File: config.mk
export PLATFORM = asap7
export DESIGN_NAME = ifu_stall_countdown
export DESIGN_NICKNAME = d
export VERILOG_FILES = /design/src/rtl/ifu_pkg.sv /design/src/rtl/dec4bit.sv /design/src/rtl/ifu_stall_countdown.sv
export SDC_FILE = /design/constraint.sdc
export NUM_CORES = 1
export LEC_CHECK = 0
export ABC_AREA = 1
export BUFFER_PORTS_ARGS = -buffer_cell BUFx2_ASAP7_75t_R
export CAP_MARGIN = 10
export CORE_MARGIN = 1.5
export CORE_UTILIZATION = 40
export CORNER = TC
export DETAILED_ROUTE_END_ITERATION = 8
export GPL_TIMING_DRIVEN = 0
export PLACE_DENSITY = 0.64
export RECOVER_POWER = 25
export SYNTH_ARGS = -nofsm -noshare
export SYNTH_HDL_FRONTEND = slang
export SYNTH_SLANG_ARGS = --single-unit
File: constraint.sdc
# times in ps, capacitances in fF
create_clock -name clk -period 260 [get_ports clk]
set_input_delay 65 -clock clk [delete_from_list [all_inputs] [get_ports clk]]
set_output_delay 65 -clock clk [all_outputs]
set_load 5 [all_outputs]
File: src/rtl/ifu_pkg.sv
// Shared types and constants for the IFU fetch-stall countdown timer.
package ifu_pkg;

  localparam int IFU_CNT_W = 4;

  typedef enum logic [1:0] {
    IDLE  = 2'd0,
    COUNT = 2'd1,
    DONE  = 2'd2
  } stall_state_t;

endpackage

File: src/rtl/dec4bit.sv
// Gate-level 4-bit decrementer, mirror of the fetch-path incrementer:
// bit i toggles when every lower bit is 0; borrow_out flags an input of 0.
module dec4bit (
  input  logic [3:0] in,
  output logic [3:0] out,
  output logic       borrow_out
);

  logic [4:0] zero_below;

  assign zero_below[0] = 1'b1;

  for (genvar i = 0; i < 4; i++) begin : g_bit
    assign zero_below[i+1] = zero_below[i] & ~in[i];
    assign out[i]          = in[i] ^ zero_below[i];
  end

  assign borrow_out = zero_below[4];

endmodule

File: src/rtl/ifu_stall_countdown.sv
// Fetch-stall countdown: load a stall length, count down on unheld cycles,
// then present completion on a valid/ready handshake.
module ifu_stall_countdown
  import ifu_pkg::*;
#(
  parameter int WIDTH = IFU_CNT_W
) (
  input  logic             clk,
  input  logic             rst,
  input  logic             load_valid,
  input  logic [WIDTH-1:0] load_count,
  output logic             load_ready,
  input  logic             hold,
  output logic [WIDTH-1:0] count,
  output logic             busy,
  output logic             done_valid,
  input  logic             done_ready
);

  stall_state_t     state;
  logic [WIDTH-1:0] count_dec;
  logic             borrow;

  dec4bit u_dec (
    .in        (count),
    .out       (count_dec),
    .borrow_out(borrow)
  );

  always_ff @(posedge clk) begin
    if (rst) begin
      state <= IDLE;
      count <= '0;
    end else begin
      case (state)
        IDLE: begin
          if (load_valid) begin
            if (load_count == '0) begin
              state <= DONE;
              count <= '0;
            end else begin
              state <= COUNT;
              count <= load_count;
            end
          end
        end
        COUNT: begin
          // borrow only fires on an impossible zero count; finishing there
          // keeps the counter from wrapping to 15.
          if (!hold) begin
            if (count == WIDTH'(1) || borrow) begin
              state <= DONE;
              count <= '0;
            end else begin
              count <= count_dec;
            end
          end
        end
        DONE: begin
          count <= '0;
          if (done_ready) state <= IDLE;
        end
        default: begin
          state <= IDLE;
          count <= '0;
        end
      endcase
    end
  end

  assign load_ready = (state == IDLE);
  assign busy       = (state == COUNT);
  assign done_valid = (state == DONE);

endmodule
======== Yosys cells after proc, flatten, opt, wreduce, memory -nomap -nowiden ========
Index checks and enable logic that the tools add are counted.
word-level totals
  flip-flop bits (word level) ............. 6
  input port bits ......................... 9
  word-level logic and storage cells ...... 35
cells by class
  equality and inequality tests ........... 7
  muxes and demuxes ....................... 11
  bitwise logic cells ..................... 10
  reductions and logical operators ........ 5
operators by type and width
  cell                number
  $mux 4              4
  $mux 2              5
  $pmux 4 s2          1
  $pmux 2 s3          1
  $eq 4x1->1 const B  1
  $logic_not 4->1     1
  $ne 2x1->1 const B  2
  $ne 2x2->1 const B  2
  $not 1->1           4
  $reduce_and 4->1    1
  $and 1x1->1         3
  $xor 1x1->1         3
  $eq 2x1->1 const B  1
  $eq 2x2->1 const B  1
  $logic_not 2->1     1
  $reduce_and 2->1    1
  $logic_or 1x1->1    1

======== Longest topological paths before layout ========
Gate-level depths: netlist of the first run.
  word-level depth ........................ 8
  depth in mapped cells ................... 7
  mapped depth without buffers ............ 6

======== By module ========
A second synthesis of the first run with hierarchy kept.
second synthesis, totals
  cells, all modules ...................... 76
  area, all modules ....................... 9.287 um2
modules (own cells, without submodules)
  module               times used  cells an instance  area each (um2)  seq. area each (um2)
  ifu_stall_countdown  1           64                 7.815            1.750
  dec4bit              1           12                 1.473            0.000

======== Least setup slack after synthesis of the first run ========
OpenSTA, ideal clock, no wires.
  path type ............................... register to register
  start point ............................. reg state[1]
  end point ............................... reg state[0]
  setup time .............................. 20.4 ps
  arrival time ............................ 176.6 ps
  required time ........................... 239.6 ps
  setup slack ............................. 63.0 ps
  stages on the path, launching flop included .. 8
  period minus slack after synthesis ...... 197.0 ps
  cells stage by stage .................... DFFHQNx1 > BUFx6f > INVx5 > NOR2x2 > OAI21x1 > INVx4 > NOR3x1 > NOR2x2
between the ends
  longest elaborated chain between the ends .. 3
RTL lines
  what                                                              RTL line                   source
  start: declaration                                                ifu_stall_countdown.sv:20  stall_state_t state;
  start signal: assignment                                          ifu_stall_countdown.sv:32  state <= IDLE;
  start signal: assignment                                          ifu_stall_countdown.sv:39  state <= DONE;
  start signal: assignment                                          ifu_stall_countdown.sv:42  state <= COUNT;
  $eq 2x1->1 *                                                      -
  net busy                                                          ifu_stall_countdown.sv:15  output logic busy,
  $ne 2x1->1 (no source line) / $ne 2x2->1 (equally long branches)  -
  $reduce_and 4->1 (no source line)                                 -
Mark *: on every way through the listed nets, which the timed path passes. The rest lies on a longest branch.
A chain may end at the register's enable or synchronous reset.

======== Worst setup path in the final report of the first run ========
  start point ............................. reg state[1]
  end point ............................... out load_ready
between the ends
  longest elaborated chain between the ends .. 1
RTL lines
  what              RTL line                   source
  $logic_not 2->1   ifu_stall_countdown.sv:71  assign load_ready = (state == IDLE);
  end: declaration  ifu_stall_countdown.sv:12  output logic load_ready,
Every way passes these cells.

==> flow_summary_export.csv, run 1 <==
group,metric,value,unit
status,status,"completed",
synth,netlist_area,7.844,um2
synth,syn_inst,64,
critical_path,cpMaxStageDelayCell,"DFFHQNx1",
timing,relSlewSlack,81.85,%
synth,synthXorXnorAreaFrac,4.089,%
clock_network,tritoncts,"done",
clock_network,clock_path_buffers,2,
floorplanning,initial_utilization,44.28,%
placement,gp_congestion,0.4732,
timing,skew,1.376,ps
detailed_routing,wl_per_cell,1.161,um
clock_network,cts_resized,0,
detailed_routing,postRouteWirelength,130,um
critical_path,arrival,184,ps
timing,clock.fmax,4015,MHz
clock_network,cts_hold_buf,0,
worst_hold_path,worstHoldStart,"rst",
critical_path,cp-end-kind,"output port",
cells_and_area,antenna-diode-count,0,
timing,slew_violations,0,
pwr,ir_drop,6.786,mV
floorplanning,die_x,7.428,um
timing,fin_tns_setup,0,ps
timing,worst_pin_slew,58.07,ps
clock_network,htreeDepth,1,
pwr,power_density,26820,nW/um2
synth,synth-compound-area-share,21.19,%
pwr,power.share.switching,50.91,%
critical_path,cp_num_buf_inv,3,
cells_and_area,num-nets-final,93,
critical_path,worstPathCellList,"BUFx6f > NAND2x1 > INVx3 > BUFx2",
synth,yosysSeqAreaShare,22.30,%
pwr,power,265.9,uW
critical_path,critical_path.top_delay_family,"buffers and inverters",
critical_path,worst_r2r_path_depth,7,
synth,syn-num-nets,73,
critical_path,rr_startpoint,"state[0]$_SDFFE_PP0P_",
critical_path,slowest_delay,52,ps
pwr,p_seq_share,20.6,%
synth,synth_fa_ha_area_share,0,%
grt,first_global_vias,549,
grt,grt_overflow,0,
clock_network,path_clk_slew,13,ps
detailed_routing,drt_iter0_drc,2,
critical_path,required,195,ps
detailed_routing,vias_per_cell,4.866,
timing,setup_viol,0,
clock_network,cts_sinks,6,
floorplanning,rows,15,
synth,yosys_warnings,1,
cells_and_area,drive_gt1_share,37.80,%
flow_run,drv_cap,0,
floorplanning,core_area,17.71,um2
timing,period_share,95.81,%
floorplanning,ioPinCount,16,
detailed_routing,vias,545,
pwr,power.share.clock,8.3,%
clock_network,numCtsBuffers,3,
detailed_routing,postRouteAntennaNets,0,
clock_network,cts_setup_buffers,0,
timing,rsz0062_at_grt,"false",
grt,grt_max_degree,7,
grt,grt_first_pass_wirelength,228,um
critical_path,critPathMaxFanout,6,
critical_path,start_kind,"flip-flop",
worst_hold_path,whs_endpoint,"count[3]$_SDFFE_PP0P_",
clock_network,clock_latency,36,ps
detailed_routing,firstDrtPassIters,2,
pwr,leakage,7.711,nW
synth,synth_comb_area_leader,"simple AND/OR/NAND/NOR gates",
clock_network,root_buffer,"BUFx2",
timing,period_minus_slack,249.1,ps
synth,syn_area_per_cell,0.1226,um2
placement,port-buffer-count,15,
cells_and_area,regArea,1.750,um2
synth,synth_cell_type_count,22,
critical_path,r2r-end,"state[0]$_SDFFE_PP0P_",
cells_and_area,multiInputGateArea,4.928,um2
critical_path,reg2reg_slack,38,ps
floorplanning,die_y,7.428,um
synth,synth_seq_cells,6,
synth,synth-simple-area-share,38.29,%
detailed_routing,drcViolationCount,0,
pwr,p_comb_share,71.1,%
pwr,p_sw,135.4,uW
placement,dpl.hpwl,117.9,um
critical_path,critPathKind,"reg -> out",
grt,track_usage,3.152,%
floorplanning,die_area,55.18,um2
cells_and_area,fillCellCount,114,
worst_hold_path,worstHoldPathCells,2,
worst_hold_path,hp-class,"in -> reg",
timing,hold_viol,0,
cells_and_area,area_growth,26.39,%
pwr,p_int,130.5,uW
layout make-up:
cell class / count / area share (%)
inverter: 14 / 7.647
buffer: 2 / 2.941
multi-input combinational: 42 / 49.71
tap: 30 / 8.824
clock buffer: 3 / 2.206
sequential: 6 / 17.65
timing repair buffer: 15 / 11.03
per-layer routing:
layer	routed length [um]	global-route usage, %	vias to the layer above
M1	-	-	238
M2	48	5.894	270
M3	62	5.889	24
M4	7	1.592	13
M5	11	2.131	0
M6	0	0	0
M7	0	0	-
power groups by stage:
stage               logic, mW  clock network (mW)  registers, mW
finish                  0.189              0.0220         0.0548
global route            0.198              0.0232         0.0554
global placement        0.197                   0         0.0556
CTS                     0.197              0.0223         0.0548
floorplan               0.169                   0         0.0551
detailed placement      0.197                   0         0.0557
state kept, by name (all words and copies together) (netlist names):
signal  cells
state       2
count       4
Yosys cell counts:
master,instances,area (um2)
AND2x4,1,0.1458
AND3x1,2,0.1750
AO21x1,2,0.1750
AOI21x1,8,0.9331
BUFx6f,2,0.2916
DFFHQNx1,6,1.750
INVx1,9,0.3937
INVx2,1,0.05832
INVx3,1,0.07290
INVx4,1,0.08748
INVx5,2,0.2041
NAND2x1,5,0.4374
NAND2x2,1,0.1458
NAND3x1,7,1.123
NOR2x1,5,0.4374
NOR2x2,2,0.2916
NOR3x1,1,0.1604
OA21x2,2,0.2041
OAI21x1,3,0.3499
OR3x1,1,0.08748
XNOR2x2,1,0.1604
XOR2x2,1,0.1604
layout by cell type, fill, tap and decap left out:
master / instances
OAI21x1: 3
BUFx2: 18
AOI21x1: 8
INVx4: 1
NOR2x1: 5
NAND3x1: 7
INVx5: 1
XNOR2x2: 1
INVx3: 1
NAND2x1: 6
OA21x2: 2
NOR3x1: 1
NOR2x2: 2
DFFHQNx1: 6
INVx1: 10
BUFx6f: 2
OR3x1: 1
INVx2: 1
AND2x4: 1
AND3x1: 2
XOR2x2: 1
AO21x1: 2
logic make-up after synthesis:
| family | after synthesis |
|---|---|
| AND/OR/NAND/NOR | 25 |
| buffers and inverters | 16 |
| AO/OA/AOI/OAI | 15 |
| flip-flops | 6 |
| XOR/XNOR | 2 |
per-stage QoR:
step                      utilization (%)  worst slack [ps]  cells  cell area (um2)  hold slack (ps)
after floorplan                         -             63.01     64            7.844            59.71
after global placement              55.39             47.59    109            9.812            70.44
after detailed placement            55.39             46.80    109            9.812            71.41
after CTS                           56.63             8.413    112            10.03            47.17
after global routing                55.97             2.851    112            9.914            47.26
final                               55.97             10.90    112            9.914            47.17
worst max-delay path by stage:
| stage | from | to | slack, ps | depth (start not counted) |
|---|---|---|---|---|
| finish | state[1]$_SDFFE_PP0P_ | load_ready | 11 | 4 |
| global route | state[1]$_SDFFE_PP0P_ | load_ready | 3 | 4 |
| CTS | state[0]$_SDFFE_PP0P_ | load_ready | 8 | 4 |
| detailed placement | load_valid | count[2]$_SDFFE_PP0P_ | 47 | 6 |
| global placement | load_valid | count[2]$_SDFFE_PP0P_ | 48 | 6 |
| floorplan | state[1]$_SDFFE_PP0P_ | state[0]$_SDFFE_PP0P_ | 63 | 7 |
(Power assumes the default switching activity.)
==> run 2: changes to the inputs <==
- CAP_MARGIN: 10 -> 20
- PLACE_DENSITY: 0.64 -> not set
==> run 2 against run 1 <==
Worst hold slack improved by 0.67 ps. Clock power is 3% lower. Largest cell class unchanged. Fmax decreased by 0.23%. Clock skew grew 0.064 ps. Critical path depth did not move. Combinational power about the same. Worst setup slack got worse by 0.58 ps. Wire length up 4.6%. Final cell count stayed put. Sequential power about the same. First-iteration DRC count increased to 5.5 times the previous value. Highest routed layer unchanged. Non-clock buffer count unchanged.
==> flow_summary_export.csv, run 2 (synthesized netlist as in run 1, its figures left out) <==
group,metric,value,unit
detailed_routing,drt_iter0_drc,11,
cells_and_area,instances_no_fill,112,
grt,first_global_vias,576,
pwr,power_density,26910,nW/um2
critical_path,cpMaxStageDelayCell,"DFFHQNx1",
floorplanning,ioPinCount,16,
clock_network,cts_hold_buf,0,
cells_and_area,fillCellCount,124,
detailed_routing,firstDrtPassIters,2,
timing,rsz0062_at_grt,"false",
critical_path,critPathMaxFanout,6,
clock_network,htreeDepth,1,
floorplanning,die_y,7.428,um
pwr,leakage,7.711,nW
cells_and_area,area_growth,26.39,%
cells_and_area,largest_reg_flops,4,
timing,fin_tns_setup,0,ps
critical_path,slowest_delay,52,ps
timing,setup_viol,0,
clock_network,cts_setup_buffers,0,
detailed_routing,vias_per_cell,4.696,
detailed_routing,wl_per_cell,1.214,um
detailed_routing,postRouteWirelength,136,um
cells_and_area,final_cell_mix,"18 x BUFx2, 10 x INVx1, 8 x AOI21x1, 7 x NAND3x1",
critical_path,cp_num_buf_inv,3,
cells_and_area,mostFrequentLayoutCell,"BUFx2",
critical_path,worstPathCellList,"BUFx6f > NAND2x1 > INVx3 > BUFx2",
clock_network,clock_path_buffers,2,
floorplanning,die_area,55.18,um2
timing,worst_slack,10.33,ps
clock_network,tritoncts,"done",
placement,pre_cts_ws,46.99,ps
placement,port-buffer-count,15,
clock_network,numCtsBuffers,3,
detailed_routing,postRouteAntennaNets,0,
cells_and_area,drive_gt1_share,37.80,%
critical_path,critical_path.top_delay_family,"buffers and inverters",
critical_path,required,195,ps
grt,track_usage,3.443,%
critical_path,start_kind,"flip-flop",
timing,clock.fmax,4005,MHz
critical_path,arrival,185,ps
clock_network,root_buffer,"BUFx2",
grt,grt_overflow,0,
detailed_routing,vias,526,
placement,place_inst,109,
timing,whs,47.84,ps
placement,gp_congestion,0.4734,
cells_and_area,antenna-diode-count,0,
clock_network,cts_sinks,6,
flow_run,drv_cap,0,
detailed_routing,drcViolationCount,0,
cells_and_area,num-nets-final,93,
grt,grt_first_pass_wirelength,246,um
placement,dpl.hpwl,121.9,um
clock_network,path_clk_slew,13,ps
floorplanning,rows,15,
clock_network,clock_latency,36,ps
cells_and_area,top_register,"count",
cells_and_area,largest_registers,"count (4), state (2)",
clock_network,cts_resized,0,
floorplanning,core_area,17.71,um2
pwr,ir_drop,5.686,mV
floorplanning,die_x,7.428,um
worst_hold_path,hp-class,"in -> reg",
timing,worst_pin_slew,60.43,ps
timing,hold_viol,0,
critical_path,cp-end-kind,"output port",
critical_path,critPathKind,"reg -> out",
status,status,"completed",
timing,period_share,96.03,%
grt,grt_max_degree,7,
pwr,power,266.8,uW
timing,period_minus_slack,249.7,ps
floorplanning,initial_utilization,44.28,%
timing,relSlewSlack,81.12,%
timing,skew,1.440,ps
timing,slew_violations,0,
-- run 2: final timing paths --
check                         from                     to  slack, ps  cells after the start
min reg2reg  count[3]$_SDFFE_PP0P_  count[3]$_SDFFE_PP0P_         72                      3
max          state[1]$_SDFFE_PP0P_             load_ready         10                      4
min                            rst  count[3]$_SDFFE_PP0P_         48                      2
max reg2reg  state[0]$_SDFFE_PP0P_  state[0]$_SDFFE_PP0P_         36                      7
-- run 2: layout make-up --
type                    instances  area, um2  share of cell area (%)
inverters                      14     0.7582                   7.647
clock buffers                   3     0.2187                   2.206
well taps                      30     0.8748                   8.824
multi-input cells              42      4.928                   49.71
flip-flops and latches          6      1.750                   17.65
repair buffers                 15      1.094                   11.03
plain buffers                   2     0.2916                   2.941
-- run 2: stage by stage --
stage               instance area, um2  util (%)
floorplan                        7.844         -
global placement                 9.812     55.39
detailed placement               9.812     55.39
CTS                              10.03     56.63
global route                     9.914     55.97
finish                           9.914     55.97
-- run 2: report_power, final --
group	switching [mW]	internal [mW]
Sequential	0.00894	0.0460
Clock	0.00968	0.0117
Combinational	0.118	0.0729
Total	0.136	0.131
-- run 2: routing by layer --
layer / up-vias / track usage [%] / wire length (um)
M6: 0 / 0 / 0
M2: 259 / 6.476 / 53
M3: 19 / 6.109 / 61
M1: 238 / - / -
M4: 10 / 2.677 / 14
M5: 0 / 1.763 / 8
M7: - / 0 / 0
-- run 2: worst reg2reg max path, stage by stage, from the launching register on --
cell      delay, ps
DFFHQNx1         52
BUFx6f           25
INVx1            25
NAND3x1          25
NAND2x1          41
NOR2x1           20
OAI21x1          19
NOR2x2           14
==> run 3: changes to the inputs <==
- CTS_BUF_LIST: not set -> BUFx4_ASAP7_75t_R BUFx8_ASAP7_75t_R
- PLACE_DENSITY: not set -> 0.62
==> run 3 against run 2 <==
Flip-flop and latch count unchanged. Final cell count unchanged. Sequential power about the same. Worst setup slack improved by 0.69 ps. Non-clock buffer count unchanged. Critical path type unchanged. Highest routed layer unchanged.
==> flow_summary_export.csv, run 3 (synthesized netlist as in run 1, its figures left out) <==
group,metric,value,unit
critical_path,cp-end-kind,"output port",
clock_network,numCtsBuffers,3,
floorplanning,die_area,55.18,um2
detailed_routing,vias_per_cell,4.946,
pwr,power_density,27900,nW/um2
grt,gr-usage-m4,1.737,%
worst_hold_path,whs_endpoint,"count[3]$_SDFFE_PP0P_",
detailed_routing,postRouteWirelength,139,um
cells_and_area,drive_gt1_share,40.24,%
placement,gp_congestion,0.4759,
clock_network,htreeDepth,1,
cells_and_area,top_register,"count",
clock_network,path_clk_slew,12,ps
timing,clock.fmax,4016,MHz
timing,setup_viol,0,
pwr,p_comb_share,69.7,%
timing,hold_viol,0,
clock_network,cts_sinks,6,
critical_path,start_kind,"flip-flop",
floorplanning,die_x,7.428,um
timing,worst_pin_slew,60.11,ps
detailed_routing,drcViolationCount,0,
timing,whs,38.79,ps
grt,grt_util_m2,5.651,%
clock_network,tritoncts,"done",
cells_and_area,final_cell_mix,"15 x BUFx2, 9 x INVx1, 8 x AOI21x1, 7 x NAND3x1, 6 x DFFHQNx1",
critical_path,rr_startpoint,"state[0]$_SDFFE_PP0P_",
timing,period_share,95.76,%
pwr,p_seq_share,19.4,%
timing,period_minus_slack,249.0,ps
status,status,"completed",
timing,fin_tns_setup,0,ps
worst_hold_path,hp-class,"in -> reg",
cells_and_area,antenna-diode-count,0,
grt,grt_max_degree,7,
timing,relSlewSlack,81.21,%
pwr,p_sw,140.8,uW
cells_and_area,num-nets-final,93,
critical_path,reg2reg_slack,56,ps
detailed_routing,drt_iter0_drc,1,
clock_network,clock_path_buffers,2,
critical_path,critPathMaxFanout,5,
clock_network,cts_resized,1,
pwr,power.share.switching,49.85,%
grt,top_usage_layer,"M3",
detailed_routing,postRouteAntennaNets,0,
flow_run,drv_cap,0,
clock_network,clock_latency,45,ps
critical_path,arrival,184,ps
critical_path,critPathKind,"reg -> out",
floorplanning,die_y,7.428,um
detailed_routing,wl_per_cell,1.241,um
pwr,power,282.3,uW
clock_network,cts_setup_buffers,0,
pwr,leakage,8.038,nW
detailed_routing,vias,554,
floorplanning,core_area,17.71,um2
clock_network,root_buffer,"BUFx4",
cells_and_area,final_util,57.12,%
detailed_routing,firstDrtPassIters,2,
timing,rsz0062_at_grt,"false",
grt,grt_overflow,0,
floorplanning,rows,15,
pwr,power.share.clock,10.9,%
cells_and_area,largest_reg_flops,4,
timing,skew,0.8910,ps
critical_path,r2r-end,"state[0]$_SDFFE_PP0P_",
critical_path,required,195,ps
timing,slew_violations,0,
worst_hold_path,worstHoldStart,"rst",
placement,dpl.hpwl,121.8,um
cells_and_area,largest_registers,"count (4), state (2)",
pwr,ir_drop,6.092,mV
cells_and_area,area_growth,29.00,%
floorplanning,ioPinCount,16,
placement,port-buffer-count,15,
grt,track_usage,3.317,%
floorplanning,initial_utilization,44.28,%
grt,grtUsagem3,6.549,%
pwr,p_int,141.6,uW
clock_network,cts_hold_buf,0,
grt,grt_first_pass_wirelength,238,um
critical_path,worst_r2r_path_depth,7,
worst_hold_path,worstHoldPathCells,2,
cells_and_area,mostFrequentLayoutCell,"BUFx2",
grt,first_global_vias,580,
[run 3: changes by cell type in the layout (fill, tap and decap cells not counted)]
cell | previous run | this run
BUFx2 | 18 | 15
BUFx4 | 0 | 3
INVx1 | 10 | 9
INVx5 | 1 | 2
NAND2x1 | 6 | 5
NAND2x2 | 0 | 1
[run 3: layout make-up]
cell class              count  area (um2)
plain buffers               2      0.2916
clock buffers               3      0.3062
fillers                   108       7.596
inverters                  14      0.8165
multi-input cells          42       4.986
flip-flops and latches      6       1.750
well taps                  30      0.8748
repair buffers             15       1.094
[run 3: routing by layer]
layer | part of all wire (%) | wire length, um | vias to the layer above
M1 | - | - | 238
M4 | 4.3 | 6 | 14
M3 | 47 | 66 | 23
M2 | 37 | 52 | 279
M5 | 10 | 14 | 0
M7 | 0 | 0 | -
M6 | 0 | 0 | 0
[run 3: power groups by stage]
stage | Clock (mW) | Combinational, mW | Sequential (mW)
2_1_floorplan | 0 | 0.169 | 0.0551
3_3_place_gp | 0 | 0.197 | 0.0556
3_5_place_dp | 0 | 0.197 | 0.0558
4_1_cts | 0.0314 | 0.201 | 0.0549
5_1_grt | 0.0323 | 0.205 | 0.0554
6_report | 0.0309 | 0.197 | 0.0547
[run 3: through the flow]
stage	area (um2)	std cells	setup WS (ps)
6_report	10.12	112	11.02
5_1_grt	10.12	112	5.774
4_1_cts	10.18	112	10.78
3_5_place_dp	9.812	109	46.14
3_3_place_gp	9.812	109	48.13
2_1_floorplan	7.844	64	63.01
[run 3: worst max-delay path, stage by stage (launching register included)]
cell and delay [ps]:
DFFHQNx1 51, BUFx6f 26, NAND2x2 21, INVx3 10, BUFx2 27
[run 3: worst max path at each step]
stage,slack [ps],startpoint,endpoint,cells after the start
after floorplan,63,state[1]$_SDFFE_PP0P_,state[0]$_SDFFE_PP0P_,7
after global placement,48,load_valid,count[2]$_SDFFE_PP0P_,6
after detailed placement,46,load_valid,count[2]$_SDFFE_PP0P_,6
after CTS,11,state[0]$_SDFFE_PP0P_,load_ready,4
after global routing,6,state[0]$_SDFFE_PP0P_,load_ready,4
final,11,state[0]$_SDFFE_PP0P_,load_ready,4
